## src/rtl/clock_alarm_counter.sv

```systemverilog
// clock_alarm_counter: BCD time-of-day and alarm registers for the 7-segment mux.
// A prescaler turns clk into a 1 s tick. Adjust pulses edit either the clock time
// or the alarm time. A small FSM drives alarm_ring for a limited number of seconds.
//
// Ring FSM states
//   state       | meaning
//   RING_IDLE   | alarm silent, waiting for a tick-driven match
//   RING_ACTIVE | alarm_ring high, ring_cnt counts the remaining seconds
module clock_alarm_counter #(
    parameter int TICK_DIV  = 100_000_000,
    parameter int RING_SECS = 30
) (
    input  logic        clk,
    input  logic        rst,
    input  logic        set_mode,
    input  logic        alarm_sel,
    input  logic        inc_hour,
    input  logic        inc_min,
    input  logic        clr_sec,
    input  logic        alarm_en,
    input  logic        alarm_stop,
    output logic [47:0] counter,
    output logic        sec_tick,
    output logic        alarm_ring
);
    localparam int PW = $clog2(TICK_DIV);
    localparam int RW = (RING_SECS < 1) ? 1 : $clog2(RING_SECS + 1);

    typedef enum logic {RING_IDLE, RING_ACTIVE} ring_state_t;

    logic [PW-1:0] psc;
    logic [3:0]    t_ht, t_ho, t_mt, t_mo, t_st, t_so;
    logic [3:0]    a_ht, a_ho, a_mt, a_mo, a_st, a_so;
    logic [3:0]    n_ht, n_ho, n_mt, n_mo, n_st, n_so;
    logic [3:0]    na_ht, na_ho, na_mt, na_mo, na_st, na_so;
    logic [RW-1:0] ring_cnt, ring_cnt_n;
    ring_state_t   ring_state, ring_state_n;
    logic          hold, edit_alarm, tick_now, match;

    function automatic logic [7:0] hour_inc(input logic [3:0] t, input logic [3:0] o);
        if (t == 4'd2 && o == 4'd3) return 8'h00;
        else if (o == 4'd9)         return {t + 4'd1, 4'd0};
        else                        return {t, o + 4'd1};
    endfunction

    // Shared by minutes and seconds: 00..59 wrap, no carry out.
    function automatic logic [7:0] sixty_inc(input logic [3:0] t, input logic [3:0] o);
        if (o != 4'd9)      return {t, o + 4'd1};
        else if (t == 4'd5) return 8'h00;
        else                return {t + 4'd1, 4'd0};
    endfunction

    // Clock-time edits freeze the prescaler, so edits and ticks never collide.
    assign hold       = set_mode & ~alarm_sel;
    assign edit_alarm = set_mode & alarm_sel;
    assign tick_now   = ~hold && (psc == PW'(TICK_DIV - 1));

    // sec_tick high means the time registers were just advanced, so this compares the post-tick time.
    assign match = sec_tick && alarm_en &&
                   ({t_ht, t_ho, t_mt, t_mo, t_st, t_so} == {a_ht, a_ho, a_mt, a_mo, a_st, a_so});

    // Next clock time: manual edits while held, BCD carry chain on a tick.
    always_comb begin
        {n_ht, n_ho, n_mt, n_mo, n_st, n_so} = {t_ht, t_ho, t_mt, t_mo, t_st, t_so};
        if (hold) begin
            if (inc_hour) {n_ht, n_ho} = hour_inc(t_ht, t_ho);
            if (inc_min)  {n_mt, n_mo} = sixty_inc(t_mt, t_mo);
            if (clr_sec)  {n_st, n_so} = 8'h00;
        end else if (tick_now) begin
            {n_st, n_so} = sixty_inc(t_st, t_so);
            if (t_st == 4'd5 && t_so == 4'd9) begin
                {n_mt, n_mo} = sixty_inc(t_mt, t_mo);
                if (t_mt == 4'd5 && t_mo == 4'd9) {n_ht, n_ho} = hour_inc(t_ht, t_ho);
            end
        end
    end

    // Next alarm time: edits only, independent of the running clock.
    always_comb begin
        {na_ht, na_ho, na_mt, na_mo, na_st, na_so} = {a_ht, a_ho, a_mt, a_mo, a_st, a_so};
        if (edit_alarm) begin
            if (inc_hour) {na_ht, na_ho} = hour_inc(a_ht, a_ho);
            if (inc_min)  {na_mt, na_mo} = sixty_inc(a_mt, a_mo);
            if (clr_sec)  {na_st, na_so} = 8'h00;
        end
    end

    // Prescaler, tick pulse and time/alarm registers.
    always_ff @(posedge clk) begin
        if (rst) begin
            psc      <= '0;
            sec_tick <= 1'b0;
            {t_ht, t_ho, t_mt, t_mo, t_st, t_so} <= '0;
            {a_ht, a_ho, a_mt, a_mo, a_st, a_so} <= '0;
        end else begin
            // A clock-target clr_sec always happens under hold, which already zeroes the prescaler.
            if (hold || tick_now) psc <= '0;
            else                  psc <= psc + PW'(1);
            sec_tick <= tick_now;
            {t_ht, t_ho, t_mt, t_mo, t_st, t_so} <= {n_ht, n_ho, n_mt, n_mo, n_st, n_so};
            {a_ht, a_ho, a_mt, a_mo, a_st, a_so} <= {na_ht, na_ho, na_mt, na_mo, na_st, na_so};
        end
    end

    // Ring FSM state register.
    always_ff @(posedge clk) begin
        if (rst) begin
            ring_state <= RING_IDLE;
            ring_cnt   <= '0;
        end else begin
            ring_state <= ring_state_n;
            ring_cnt   <= ring_cnt_n;
        end
    end

    // Ring FSM next state: stop/disable beats a match, a match beats the countdown.
    always_comb begin
        ring_state_n = ring_state;
        ring_cnt_n   = ring_cnt;
        case (ring_state)
            RING_IDLE: begin
                if (match && !alarm_stop) begin
                    ring_state_n = RING_ACTIVE;
                    ring_cnt_n   = RW'(RING_SECS);
                end
            end
            RING_ACTIVE: begin
                if (alarm_stop || !alarm_en) begin
                    ring_state_n = RING_IDLE;
                    ring_cnt_n   = '0;
                end else if (match) begin
                    ring_cnt_n = RW'(RING_SECS);
                end else if (tick_now) begin
                    if (ring_cnt <= RW'(1)) begin
                        ring_state_n = RING_IDLE;
                        ring_cnt_n   = '0;
                    end else begin
                        ring_cnt_n = ring_cnt - RW'(1);
                    end
                end
            end
            default: begin
                ring_state_n = RING_IDLE;
                ring_cnt_n   = '0;
            end
        endcase
    end

    assign alarm_ring = (ring_state == RING_ACTIVE);
    assign counter    = {a_ht, a_ho, a_mt, a_mo, a_st, a_so, t_ht, t_ho, t_mt, t_mo, t_st, t_so};

endmodule

```

## config.mk

```make
export PLATFORM = asap7
export DESIGN_NAME = clock_alarm_counter
export DESIGN_NICKNAME = d
export VERILOG_FILES = /design/src/rtl/clock_alarm_counter.sv
export SDC_FILE = /design/constraint.sdc
export NUM_CORES = 1
export LEC_CHECK = 0
export BUFFER_PORTS_ARGS = -buffer_cell BUFx2_ASAP7_75t_R
export CAP_MARGIN = 20
export CORE_MARGIN = 1.5
export CORE_UTILIZATION = 63
export CORNER = TC
export CTS_CLUSTER_DIAMETER = 10
export DETAILED_ROUTE_END_ITERATION = 10
export PLACE_DENSITY_LB_ADDON = 0.2
export SLEW_MARGIN = 30
export SYNTH_ARGS = -nofsm -noshare
export SYNTH_HDL_FRONTEND = slang
export SYNTH_SLANG_ARGS = --single-unit
```

## constraint.sdc

```tcl
# times in ps, capacitances in fF
create_clock -name clk -period 1210 [get_ports clk]
set_input_delay 60.5 -clock clk [delete_from_list [all_inputs] [get_ports clk]]
set_output_delay 60.5 -clock clk [all_outputs]
set_load 2 [all_outputs]
```

* Word-level counts from Yosys, hierarchy flattened *
Index checks and enable logic that the tools add are counted.

word-level totals
  flip-flop bits (word level) = 74
  bits of input ports = 9

cells by class
  add/subtract/negate cells = 12
  magnitude comparators = 1
  equal/unequal tests = 22
  multiplexer cells = 45
  bitwise logic cells = 6
  reduce and logical (&&, ||, !) cells = 26

operators with widths
  operator               number
  $mux 4                 24
  $mux 8                 9
  $add 4x1->4 const B    10
  $add 27x1->27 const B  1
  $eq 27x27->1 const B   1
  $mux 5                 5
  $eq 24x24->1           1
  $eq 4x2->1 const B     4
  $eq 4x4->1 const B     4
  $eq 4x3->1 const B     3
  $ne 4x4->1 const B     3
  $reduce_and 3->1       4
  $ne 2x2->1 const B     5
  $pmux 5 s2             1
  $logic_and 1x1->1      8
  $reduce_and 2->1       4
  $reduce_bool 2->1      4
  $le 5x1->1 const B     1
  $mux 1                 5
  $sub 5x1->5 const B    1
  $ne 4x1->1 const B     1
  $not 1->1              4
  $reduce_and 4->1       1
  $and 1x1->1            2
  4 further kinds        6

* Logic depth before layout (Yosys ltp) *
Gate-level depths: netlist of run 1.

  word-level depth = 8
  mapped depth = 8
  depth with buffers taken out = 7

* Worst setup path before layout of run 1 *
No wires, ideal clock.

  kind = register -> register
  start = reg psc[0]
  end = reg psc[25]
  library setup time = 17.3 ps
  arrival time = 382.7 ps
  path slack = 810.1 ps
  stages on the path, launching flop included = 8
  buffers on the path = 0
  cell sequence = DFFHQNx1 -> OR4x1 -> OR5x1 -> OR4x1 -> OR4x1 -> OR3x1 -> XOR2x2 -> AND2x2

on the way
  longest elaborated chain between the ends = 4
  elaborated cells on any way between the ends = 5
  those cells by class = 1 x add/sub; 1 x eq/ne; 3 x reduce/logical

ends and longest elaborated chain
  element                                                                line  text
  from (decl)                                                            31    logic [PW-1:0] psc;
  from (signal assigned)                                                 98    else psc <= psc + PW'(1);
  parallel branches: the longest is 4 deep, another holds $add 27x1->27  n/a

Parallel ways; which one is timed is not known.
A chain may end at the register's enable or synchronous reset.

* Worst setup path after layout of run 1 *
Ends and elaborated chain as after synthesis.

==> qor.log, run 1 <==
[run_status] status complete, no violations
[synth] compound-gate portion of the synthesized area 0.1708
[sta] worst clock skew 6.916 ps
[global_route] vias in the first global route 4144
[power_and_ir_drop] relative contribution of the clock network to total power 0.350
[detailed_routing] Via-to-Cell Ratio 7.342
[sta] TNS Setup 0 ps
[sta] FMAX 2341 MHz
[sta] pin slew with the least headroom to its limit 204.6 ps
[power_and_ir_drop] sequential cell fraction of total power 0.593
[synth] count leader, synth DFFHQNx1_ASAP7_75t_R
[floorplan] horizontal die dimension 12.75 um
[placement] placer congestion estimate 0.5564
[power_and_ir_drop] worst-case vdd ir drop 0.0006658 V
[power_and_ir_drop] internal power 0.09233 mW
[power_and_ir_drop] combinational share of power 0.058
[clocking] clock latency on the worst-skew pair 65 ps
[layout] number of inserted diodes 0
[sta] Final period util 0.3531
[min_path] kind of path behind the tightest hold check in2reg
[placement] HPWL reported at the end of detailed placement 882 um
[synth] register area share after synthesis 0.3602
[detailed_routing] routed wire length 1162 um
[clocking] number of buffers added to fix hold violations after cts 0
[power_and_ir_drop] LEAKAGE 64.86 nW
[detailed_routing] remaining routing DRC violations 0
[clocking] postcts setup bufs 0
[synth] simple logic cell fraction of the synthesized area 0.3271
[clocking] TritonCTS buffer count 9
[layout] ratio of cells with drive above 1 in the final layout 0.3252
[synth] top-area cell type share of the netlist area 0.3602
[job] max-cap violation count 0
[power_and_ir_drop] Power Density 1872 nW/um^2
[synth] most instantiated cells after synthesis DFFHQNx1_ASAP7_75t_R, INVx1_ASAP7_75t_R, AND3x1_ASAP7_75t_R, NAND2x1_ASAP7_75t_R, AND2x2_ASAP7_75t_R
[global_route] global-route total usage across every layer 0.08650
[sta] time the worst path needs with I/O delays and setup 427.2 ps
[floorplan] Die ar. 162.6 um^2
[power_and_ir_drop] switching power summed over all nets 0.03067 mW
[sta] Post-Route Hold Slack 16.93 ps
[global_route] total overflow reported by the global router 0
[sta] final-report setup violation count 0
[clocking] TritonCTS clock tree done
[clocking] clock buffer depth 2
[placement] IO buf count 50
[layout] number of nets in the layout 539
[clocking] Worst-path clk slew 38 ps
[floorplan] initial cell density of the core 0.6522
[synth] number of standard cells after synthesis 484
[layout] fill cell instance count of the final layout 488
[detailed_routing] DR pass1 iterations 5
[synth] FF+latch count, synth 74
[synth] Synth warnings 1
[sta] setup repair after global routing missed its margin false
[synth] Syn Area/Cell 0.1238 um^2
[power_and_ir_drop] switching fraction of total power 0.2492
[detailed_routing] DR WL/cell 1.921 um
[clocking] post-cts gate resize count 0
[min_path] startpoint of the worst hold path clr_sec
[sta] Slew headroom 0.3606
[clocking] Clock Tree Root BUFx2_ASAP7_75t_R
[detailed_routing] total via count after detailed routing 4442
[clocking] Num Clock Sinks 74
[layout] footprint of the multi-input gates 34.32 um^2
[setup_path] Critical Path Source psc[0]
[sta] number of hold violations in the final report 0
[clocking] depth of the CTS H-tree 3
[sta] smallest setup slack after layout 782.8 ps
[synth] count of distinct cell types in the synthesized netlist 30
[floorplan] height of the die 12.75 um
[setup_path] class of the most critical setup path reg2reg
[setup_path] worst-path maximum fanout 6
[setup_path] R2R Path Start psc[0]
[synth] xor/xnor share of the synthesized area 0.07496
[detailed_routing] Detail Route Antenna Nets 0
[setup_path] kind of launch point of the worst setup path register
[layout] synthesis-to-finish area growth 9.759%
[global_route] first-pass GRT wire length 1898 um
[synth] flip-flop cell with the highest count after synthesis DFFHQNx1_ASAP7_75t_R
[floorplan] Top Ports 59
[floorplan] cell row count 35
[synth] largest area contributor in the synthesized netlist DFFHQNx1_ASAP7_75t_R
[global_route] maximum number of pins on one net before global-route repair 31
[synth] adder-cell share of the synthesized area 0
[floorplan] Floorplan Core Area 91.85 um^2
[synth] post-synth design cell area 59.91 um^2
[synth] Post-synth ARST share 0
[layout] Finished Layout Cells 605
[sta] Pins Over Slew Limit 0
[setup_path] data arrival time of the critical path 479 ps
[detailed_routing] number of DRC violations after detailed-routing iteration 0 119
[synth] largest family of logic cells by synthesized area simple AND/OR/NAND/NOR gates
[setup_path] endpoint kind of the worst setup timing path register
[layout] Seq. cell area 21.58 um^2
[synth] top post-synthesis cells by area DFFHQNx1_ASAP7_75t_R, AND3x1_ASAP7_75t_R, XNOR2x2_ASAP7_75t_R
[placement] DP Worst Slack 780.9 ps
[setup_path] Worst EP required 1261 ps
[placement] # placed instances 589
cell families after synthesis:
logic type,after synthesis
flip-flops,74
other,1
AO/OA/AOI/OAI,93
XOR/XNOR,28
AND/OR/NAND/NOR,212
buffers and inverters,76
per-layer routing:
layer	GRT usage	vias up	wire length, um
M4	0.02080	39	117
M2	0.1986	2364	436
M1	-	1757	-
M7	0	-	0
M3	0.1786	282	579
M5	0.02138	0	27
M6	0	0	0
path summary, 6_finish.rpt:
check | to | slack [ps] | depth (start not counted)
worst max register to register | psc[25] | 783 | 7
worst min register to register | psc[7] | 65 | 2
worst min-delay path | t_so[2] | 17 | 3
worst max-delay path | psc[25] | 783 | 7
cell usage in the layout, fill, tap and decap left out:
| master | netlist | routed |
|---|---|---|
| AND2x2_ASAP7_75t_R | 27 | 27 |
| AND3x1_ASAP7_75t_R | 50 | 50 |
| AND3x2_ASAP7_75t_R | 1 | 1 |
| AND4x1_ASAP7_75t_R | 23 | 23 |
| AND5x1_ASAP7_75t_R | 6 | 6 |
| AO21x1_ASAP7_75t_R | 25 | 25 |
| AO221x1_ASAP7_75t_R | 1 | 1 |
| AO22x1_ASAP7_75t_R | 2 | 2 |
| AO32x1_ASAP7_75t_R | 1 | 1 |
| AOI211x1_ASAP7_75t_R | 1 | 1 |
| AOI21x1_ASAP7_75t_R | 11 | 11 |
| AOI221x1_ASAP7_75t_R | 3 | 3 |
| AOI22x1_ASAP7_75t_R | 3 | 3 |
| BUFx10_ASAP7_75t_R | 0 | 2 |
| BUFx2_ASAP7_75t_R | 22 | 61 |
| DFFHQNx1_ASAP7_75t_R | 74 | 74 |
| INVx1_ASAP7_75t_R | 54 | 54 |
| INVx3_ASAP7_75t_R | 0 | 2 |
| INVx5_ASAP7_75t_R | 0 | 1 |
| NAND2x1_ASAP7_75t_R | 32 | 32 |
| NAND3x1_ASAP7_75t_R | 3 | 3 |
| NOR2x1_ASAP7_75t_R | 16 | 16 |
| OA211x2_ASAP7_75t_R | 9 | 9 |
| OA21x2_ASAP7_75t_R | 26 | 26 |
| OAI21x1_ASAP7_75t_R | 10 | 10 |
| OAI22x1_ASAP7_75t_R | 1 | 1 |
| OR2x2_ASAP7_75t_R | 17 | 17 |
| OR3x1_ASAP7_75t_R | 21 | 21 |
| OR4x1_ASAP7_75t_R | 11 | 11 |
| OR5x1_ASAP7_75t_R | 5 | 5 |
| TIELOx1_ASAP7_75t_R | 1 | 8 |
| XNOR2x2_ASAP7_75t_R | 19 | 19 |
| XOR2x2_ASAP7_75t_R | 9 | 9 |
layout make-up:
| class | count | share of cell area |
|---|---|---|
| Timing Repair Buffer | 50 | 0.05543 |
| Clock inverter | 3 | 0.003769 |
| Inverter | 54 | 0.03592 |
| Tie cell | 8 | 0.005322 |
| Multi-Input combinational cell | 333 | 0.5220 |
| Clock buffer | 13 | 0.01840 |
| Sequential cell | 74 | 0.3282 |
| Tap cell | 70 | 0.03104 |
power by group through the flow:
stage	sequential [mW]	clock, mW	combinational (mW)
3_3_place_gp	0.0763	0	0.00699
2_1_floorplan	0.0761	0	0.00631
4_1_cts	0.0730	0.0428	0.00709
6_report	0.0729	0.0430	0.00710
3_5_place_dp	0.0763	0	0.00706
5_1_grt	0.0729	0.0453	0.00747
state kept, by name, indices dropped and copies added (netlist names):
name        cells
a_mt            4
t_so            4
t_ht            4
sec_tick        1
t_ho            4
alarm_ring      1
t_mo            4
t_st            4
a_mo            4
t_mt            4
a_ht            4
psc            27
ring_cnt        5
a_ho            4
stage by stage:
| stage | total power, mW | instance area [um^2] | util |
|---|---|---|---|
| 2_1_floorplan | 0.08244 | 60.22 | - |
| 3_3_place_gp | 0.08325 | 64.30 | 0.7000 |
| 3_5_place_dp | 0.08334 | 64.30 | 0.7000 |
| 4_1_cts | 0.1229 | 65.76 | 0.7159 |
| 5_1_grt | 0.1257 | 65.76 | 0.7159 |
| 6_report | 0.1231 | 65.76 | 0.7159 |
worst max-delay path, cell delays in order (launching register included):
cell and delay (ps):
DFFHQNx1_ASAP7_75t_R 74, OR4x1_ASAP7_75t_R 54, OR5x1_ASAP7_75t_R 67, OR4x1_ASAP7_75t_R 57, OR4x1_ASAP7_75t_R 56, OR3x1_ASAP7_75t_R 45, XOR2x2_ASAP7_75t_R 39, AND2x2_ASAP7_75t_R 19
Note: power is estimated with default switching activity, not from simulation.
==> inputs of run 2 (changes only) <==
--- a/config.mk
+++ b/config.mk
@@ -8,7 +8,7 @@
 export BUFFER_PORTS_ARGS = -buffer_cell BUFx2_ASAP7_75t_R
 export CAP_MARGIN = 20
 export CORE_MARGIN = 1.5
-export CORE_UTILIZATION = 63
+export CORE_UTILIZATION = 59
 export CORNER = TC
 export CTS_CLUSTER_DIAMETER = 10
 export DETAILED_ROUTE_END_ITERATION = 10
==> constraint.sdc (replaced) <==
# times in ps, capacitances in fF
create_clock -name clk -period 430 [get_ports clk]
set_input_delay 21.5 -clock clk [delete_from_list [all_inputs] [get_ports clk]]
set_output_delay 21.5 -clock clk [all_outputs]
set_load 2 [all_outputs]
==> qor.log, run 2 (same netlist as run 1, synthesis figures left out) <==
[sta] pin slew with the least headroom to its limit 182.1 ps [-22.48 ps]
[setup_path] R2R Path Start psc[5]
[layout] max FFs per register 27 [unchanged]
[setup_path] CP max stage delay 73 ps [about the same]
[layout] ratio of cells with drive above 1 in the final layout 0.3352 [+0.009941]
[layout] register bank with the most flops psc
[min_path] depth of the worst hold-timing path 3 [unchanged]
[sta] Slew headroom 0.4308 [+0.07026]
[sta] FMAX 2478 MHz [+5.8%]
[detailed_routing] remaining routing DRC violations 0 [unchanged]
[detailed_routing] DRT M2 WL 446 um [+2.3%]
[setup_path] Worst EP required 482 ps [-779 ps]
[detailed_routing] Detail Route Antenna Nets 0 [unchanged]
[layout] fill cell instance count of the final layout 516 [+5.7%]
[global_route] global-route total usage across every layer 0.08231 [-0.004193]
[clocking] post-cts gate resize count 0 [unchanged]
[setup_path] cell with the largest stage delay on the worst path DFFHQNx1_ASAP7_75t_R
[layout] final std cell area, no fill 67.68 um^2 [+2.9%]
[setup_path] R2R cell count 7 [unchanged]
[floorplan] initial cell density of the core 0.6136 [-0.03857]
[layout] footprint of the multi-input gates 34.32 um^2 [unchanged]
[detailed_routing] DR WL/cell 1.873 um [-2.5%]
[placement] placer congestion estimate 0.5492 [-1.3%]
[run_status] status complete, no violations
[layout] number of nets in the layout 547 [+1.5%]
[setup_path] Critical R2R Capture psc[25]
[sta] Final period util 0.9387 [+0.5856]
[detailed_routing] DR pass1 iterations 3 [-2]
[placement] placed inst area 64.71 um^2 [+0.63%]
[clocking] TritonCTS buffer count 9 [unchanged]
[setup_path] Worst path most repeated cell OR4x1_ASAP7_75t_R
[placement] IO buf count 50 [unchanged]
[layout] leading cell type in the layout, fill and taps excluded DFFHQNx1_ASAP7_75t_R
[setup_path] data arrival time of the critical path 456 ps [-23 ps]
[global_route] maximum number of pins on one net before global-route repair 30 [-3.2%]
[min_path] kind of path behind the tightest hold check in2reg
[detailed_routing] DR WL M3 567 um [-2.1%]
[floorplan] Die ar. 171.0 um^2 [+5.2%]
[clocking] clock latency on the worst-skew pair 66 ps [about the same]
[clocking] TritonCTS clock tree done
[layout] synthesis-to-finish area growth 12.97%
[layout] Seq. cell area 21.58 um^2 [unchanged]
[global_route] first-pass GRT wire length 1837 um [-3.2%]
[detailed_routing] uppermost metal layer occupied by signal nets M5
[clocking] clock buffer depth 2 [unchanged]
[floorplan] Floorplan Core Area 97.63 um^2 [+6.3%]
[placement] HPWL reported at the end of detailed placement 876.8 um [-0.59%]
[floorplan] Top Ports 59 [unchanged]
[sta] TNS Setup 0 ps [unchanged]
[sta] Pins Over Slew Limit 0 [unchanged]
[setup_path] ordered list of cells on the worst path OR4x1 -> OR5x1 -> OR4x1 -> OR4x1 -> OR3x1 -> XOR2x2 -> AND2x2
[detailed_routing] routed wire length 1152 um [-0.86%]
[sta] number of hold violations in the final report 0 [unchanged]
[sta] worst clock skew 6.515 ps [-0.4009 ps]
[power_and_ir_drop] LEAKAGE 67.94 nW [+4.7%]
[min_path] startpoint of the worst hold path set_mode
[setup_path] class of the most critical setup path reg2reg
[setup_path] kind of launch point of the worst setup path register
[sta] setup repair after global routing missed its margin false
[clocking] depth of the CTS H-tree 3 [unchanged]
[clocking] Worst-path clk slew 41 ps [+3 ps]
[power_and_ir_drop] Power Density 6262 nW/um^2 [+230%]
[detailed_routing] number of DRC violations after detailed-routing iteration 0 54 [-55%]
[detailed_routing] M4 wire length 102 um [-13%]
[layout] most frequent cells in the layout DFFHQNx1_ASAP7_75t_R, BUFx2_ASAP7_75t_R, INVx1_ASAP7_75t_R
[clocking] Num Clock Sinks 74 [unchanged]
[job] max-cap violation count 0 [unchanged]
[setup_path] Worst path top cell family by delay simple AND/OR/NAND/NOR gates
[setup_path] register-to-register path setup slack 26 ps [-756 ps]
[floorplan] height of the die 13.08 um [+2.5%]
[setup_path] worst-path maximum fanout 5 [-1]
[sta] final-report setup violation count 0 [unchanged]
[floorplan] horizontal die dimension 13.08 um [+2.5%]
[power_and_ir_drop] worst-case vdd ir drop 0.003280 V [+390%]
[layout] number of inserted diodes 0 [unchanged]
[min_path] end point of the worst hold path psc[7]
[layout] Largest regs psc (27), ring_cnt (5)
[setup_path] endpoint kind of the worst setup timing path register
[global_route] vias in the first global route 4053 [-2.2%]
[floorplan] cell row count 36 [+2.9%]
[detailed_routing] Via-to-Cell Ratio 7.244 [-1.3%]
[detailed_routing] total via count after detailed routing 4455 [+0.29%]
[sta] time the worst path needs with I/O delays and setup 403.6 ps [-23.58 ps]
[setup_path] number of buffer and inverter instances along the worst setup path 0 [unchanged]
[clocking] Clock Tree Root BUFx2_ASAP7_75t_R
[global_route] total overflow reported by the global router 0 [unchanged]
[run 2: cell types whose count changed in the layout (fill, tap and decap cells not counted)]
cell	delta
BUFx10_ASAP7_75t_R	+1
INVx3_ASAP7_75t_R	-2
BUFx24_ASAP7_75t_R	+3
BUFx2_ASAP7_75t_R	+2
BUFx3_ASAP7_75t_R	+4
[run 2: layer usage]
metal  GRT usage  vias to the layer above
M1             -                     1773
M2        0.1875                     2399
M3        0.1676                      241
M4       0.01920                       42
M5       0.02510                        0
M6             0                        0
M7             0                        -
[run 2: what timing repair did]
action	4_1_cts	5_1_grt
setup buffers	0	0
endpoints found under the hold margin	10	1
hold buffers	3	1
[run 2: where the power goes]
part           internal [mW]  total [mW]  switching, mW  leakage [nW]
Clock                  0.120       0.197         0.0770          3.81
Sequential             0.203       0.205        0.00138          16.2
Combinational        0.00901      0.0216         0.0125          47.9
[run 2: cell type report]
type	instances	share of cell area
Clock buffer	15	0.03813
Tie cell	8	0.005170
Clock inverter	1	0.001508
Sequential cell	74	0.3188
Multi-Input combinational cell	333	0.5071
Inverter	54	0.03490
Timing Repair Buffer	58	0.06333
Tap cell	72	0.03102
[run 2: worst register-to-register path: cells and delay by family (launching register included)]
family	cells	stage delay (ps)
xor gates and xnor gates	1	39
DFF	1	73
and+or+nand+nor	6	278
[run 2: through the flow]
stage | power (mW) | cells | util | setup slack, ps | hold slack (ps)
6_report | 0.4238 | 615 | 0.6933 | 26.38 | 5.827
5_1_grt | 0.4323 | 615 | 0.6933 | 15.33 | 0.6036
4_1_cts | 0.4247 | 614 | 0.6925 | 28.28 | 0.6130
3_5_place_dp | 0.2351 | 595 | 0.6628 | 32.04 | 51.76
3_3_place_gp | 0.2349 | 595 | 0.6628 | 35.43 | 51.66
2_1_floorplan | 0.2319 | 491 | - | 30.08 | 31.56
[run 2: worst max-delay path by stage]
stage / startpoint / end / slack (ps) / cells after the start
after global placement: psc[1] / psc[25] / 35 / 7
final: psc[5] / psc[25] / 26 / 7
after global routing: psc[5] / psc[25] / 15 / 7
after CTS: psc[5] / psc[25] / 28 / 7
after floorplan: psc[0] / psc[25] / 30 / 7
after detailed placement: psc[1] / psc[25] / 32 / 7
==> inputs of run 3 (changes only) <==
--- a/config.mk
+++ b/config.mk
@@ -5,10 +5,11 @@
 export SDC_FILE = /design/constraint.sdc
 export NUM_CORES = 1
 export LEC_CHECK = 0
+export ABC_AREA = 1
 export BUFFER_PORTS_ARGS = -buffer_cell BUFx2_ASAP7_75t_R
-export CAP_MARGIN = 20
+export CAP_MARGIN = 5
 export CORE_MARGIN = 1.5
-export CORE_UTILIZATION = 59
+export CORE_UTILIZATION = 60
 export CORNER = TC
 export CTS_CLUSTER_DIAMETER = 10
 export DETAILED_ROUTE_END_ITERATION = 10
==> qor.log, run 3 <==
[synth] Synth warnings 1 [unchanged]
[synth] post-synth design cell area 68.98 um^2 [+15%]
[setup_path] data arrival time of the critical path 419 ps [-37 ps]
[synth] flip-flop cell with the highest count after synthesis DFFHQNx1_ASAP7_75t_R
[setup_path] kind of launch point of the worst setup path register
[power_and_ir_drop] LEAKAGE 70.87 nW [+4.3%]
[synth] simple logic cell fraction of the synthesized area 0.3509 [+0.02379]
[placement] # placed instances 687 [+15%]
[layout] fill cell instance count of the final layout 613 [+19%]
[layout] synthesis-to-finish area growth 8.328%
[detailed_routing] routed wire length 1227 um [+6.5%]
[layout] most frequent cells in the layout DFFHQNx1_ASAP7_75t_R, INVx1_ASAP7_75t_R, NAND2x1_ASAP7_75t_R
[synth] xor/xnor share of the synthesized area 0.04883 [-0.02613]
[floorplan] horizontal die dimension 13.72 um [+4.9%]
[floorplan] initial cell density of the core 0.6127 [-0.0009817]
[setup_path] endpoint kind of the worst setup timing path register
[setup_path] worst-path maximum fanout 14 [+9]
[synth] count leader, synth DFFHQNx1_ASAP7_75t_R
[clocking] Clock Tree Root BUFx4_ASAP7_75t_R
[power_and_ir_drop] Power Density 4918 nW/um^2 [-21%]
[global_route] total overflow reported by the global router 0 [unchanged]
[placement] HPWL reported at the end of detailed placement 987.1 um [+13%]
[clocking] Worst-path clk slew 24 ps [-17 ps]
[global_route] maximum number of pins on one net before global-route repair 31 [+3.3%]
[sta] final-report setup violation count 0 [unchanged]
[layout] max FFs per register 27 [unchanged]
[synth] most instantiated cells after synthesis DFFHQNx1_ASAP7_75t_R, INVx1_ASAP7_75t_R, NAND2x1_ASAP7_75t_R, NOR2x1_ASAP7_75t_R, AND3x1_ASAP7_75t_R
[placement] IO buf count 50 [unchanged]
[sta] FMAX 2750 MHz [+11%]
[detailed_routing] Via-to-Cell Ratio 6.731 [-7.1%]
[layout] Finished Layout Cells 703 [+14%]
[clocking] postcts setup bufs 0 [unchanged]
[layout] register bank with the most flops psc
[clocking] clock latency on the worst-skew pair 63 ps [-4 ps]
[sta] Slew headroom 0.5226 [+0.09175]
[sta] TNS Setup 0 ps [unchanged]
[clocking] TritonCTS clock tree done
[placement] placer congestion estimate 0.5286 [-3.8%]
[layout] leading cell type in the layout, fill and taps excluded DFFHQNx1_ASAP7_75t_R
[sta] pin slew with the least headroom to its limit 152.8 ps [-29.36 ps]
[job] max-cap violation count 0 [unchanged]
[layout] final design utilization 0.6637 [-0.02956]
[detailed_routing] total via count after detailed routing 4732 [+6.2%]
[clocking] depth of the CTS H-tree 3 [unchanged]
[setup_path] Worst EP required 485 ps [+3 ps]
[synth] largest family of logic cells by synthesized area simple AND/OR/NAND/NOR gates
[clocking] clock buffer depth 2 [unchanged]
[synth] compound-gate portion of the synthesized area 0.1885 [+0.01770]
[floorplan] Die ar. 188.3 um^2 [+10%]
[synth] count of distinct cell types in the synthesized netlist 40 [+33%]
[synth] number of standard cells after synthesis 574 [+19%]
[synth] Post-synth ARST share 0 [unchanged]
[min_path] kind of path behind the tightest hold check in2reg
[sta] time the worst path needs with I/O delays and setup 363.6 ps [-40.01 ps]
[layout] ratio of cells with drive above 1 in the final layout 0.2784 [-0.05677]
[synth] adder-cell share of the synthesized area 0 [unchanged]
[clocking] TritonCTS buffer count 9 [unchanged]
[floorplan] Top Ports 59 [unchanged]
[global_route] vias in the first global route 4514 [+11%]
[detailed_routing] DR WL/cell 1.745 um [-6.8%]
[detailed_routing] DR pass1 iterations 4 [+1]
[detailed_routing] number of DRC violations after detailed-routing iteration 0 37 [-31%]
[power_and_ir_drop] worst-case vdd ir drop 0.002095 V [-36%]
[global_route] first-pass GRT wire length 2032 um [+11%]
[sta] smallest setup slack after layout 66.39 ps [+40.01 ps]
[sta] number of hold violations in the final report 0 [unchanged]
[detailed_routing] Detail Route Antenna Nets 0 [unchanged]
[floorplan] height of the die 13.72 um [+4.9%]
[sta] Pins Over Slew Limit 0 [unchanged]
[clocking] post-cts gate resize count 0 [unchanged]
[synth] top-area cell type share of the netlist area 0.3128 [-0.04735]
[synth] FF+latch count, synth 74 [unchanged]
[clocking] number of buffers added to fix hold violations after cts 0 [-3]
[clocking] Num Clock Sinks 74 [unchanged]
[sta] worst clock skew 4.085 ps [-2.430 ps]
[sta] Post-Route Hold Slack 3.246 ps [-2.581 ps]
[layout] Largest regs psc (27), ring_cnt (5)
[synth] largest area contributor in the synthesized netlist DFFHQNx1_ASAP7_75t_R
[layout] number of inserted diodes 0 [unchanged]
[layout] number of nets in the layout 629 [+15%]
[global_route] global-route total usage across every layer 0.07978 [-0.002524]
[floorplan] cell row count 39 [+8.3%]
[detailed_routing] remaining routing DRC violations 0 [unchanged]
[sta] setup repair after global routing missed its margin false
[placement] DP Worst Slack 70.07 ps [+38.03 ps]
[synth] top post-synthesis cells by area DFFHQNx1_ASAP7_75t_R, NAND2x1_ASAP7_75t_R, AOI21x1_ASAP7_75t_R
[setup_path] class of the most critical setup path reg2reg
[run_status] status complete, no violations
[floorplan] Floorplan Core Area 112.6 um^2 [+15%]
[synth] Syn Area/Cell 0.1202 um^2 [-2.9%]
[synth] register area share after synthesis 0.3128 [-0.04735]
[sta] Final period util 0.8456 [-0.09305]
run 3: cell families after synthesis:
| family | after synthesis |
|---|---|
| buf+inv | 113 |
| other cells | 1 |
| flops | 74 |
| simple gates | 245 |
| xor+xnor | 21 |
| compound gates | 120 |
run 3: per-stage QoR:
| step | instance area (um^2) | power [mW] |
|---|---|---|
| floorplan | 69.28 | 0.2412 |
| global placement | 73.08 | 0.2435 |
| detailed placement | 73.08 | 0.2438 |
| CTS | 74.72 | 0.3692 |
| global route | 74.72 | 0.3763 |
| finish | 74.72 | 0.3675 |
run 3: cell type report:
class                   count  area [um^2]  area share
clock buffers              15        1.575     0.02107
tie cells                   8       0.3499    0.004683
flip-flops and latches     74        21.58      0.2888
clock inverters             1      0.07290   0.0009756
well taps                  78        2.274     0.03044
repair buffers             53        3.907     0.05229
inverters                  88        4.389     0.05873
multi-input cells         386        40.58      0.5430
run 3: path summary, 6_finish.rpt:
kind	cells after the start	start	slack, ps	endpoint
max	8	psc[0]	66	t_ho[2]
min	3	alarm_sel	3	a_mo[0]
min reg2reg	1	psc[23]	60	psc[23]
max reg2reg	8	psc[0]	66	t_ho[2]
run 3: power by group:
group	internal (mW)	switching, mW
sequential	0.204	0.00243
clock	0.0634	0.0690
combinational	0.00976	0.0185
run 3: metal layers:
| metal | vias to the layer above | track usage | routed length (um) |
|---|---|---|---|
| M2 | 2545 | 0.1741 | 488 |
| M6 | 0 | 0 | 0 |
| M3 | 199 | 0.1666 | 625 |
| M5 | 0 | 0.02837 | 45 |
| M7 | - | 0 | 0 |
| M4 | 53 | 0.01711 | 68 |
| M1 | 1935 | - | - |
run 3: worst max-delay path, stage by stage, from the launching register on:
cell and delay, ps:
DFFHQNx1_ASAP7_75t_R 60, OR2x2_ASAP7_75t_R 34, NOR2x1_ASAP7_75t_R 20, AND3x1_ASAP7_75t_R 65
NAND3x1_ASAP7_75t_R 26, AOI21x1_ASAP7_75t_R 71, INVx1_ASAP7_75t_R 37, NAND2x1_ASAP7_75t_R 22
AOI21x1_ASAP7_75t_R 13
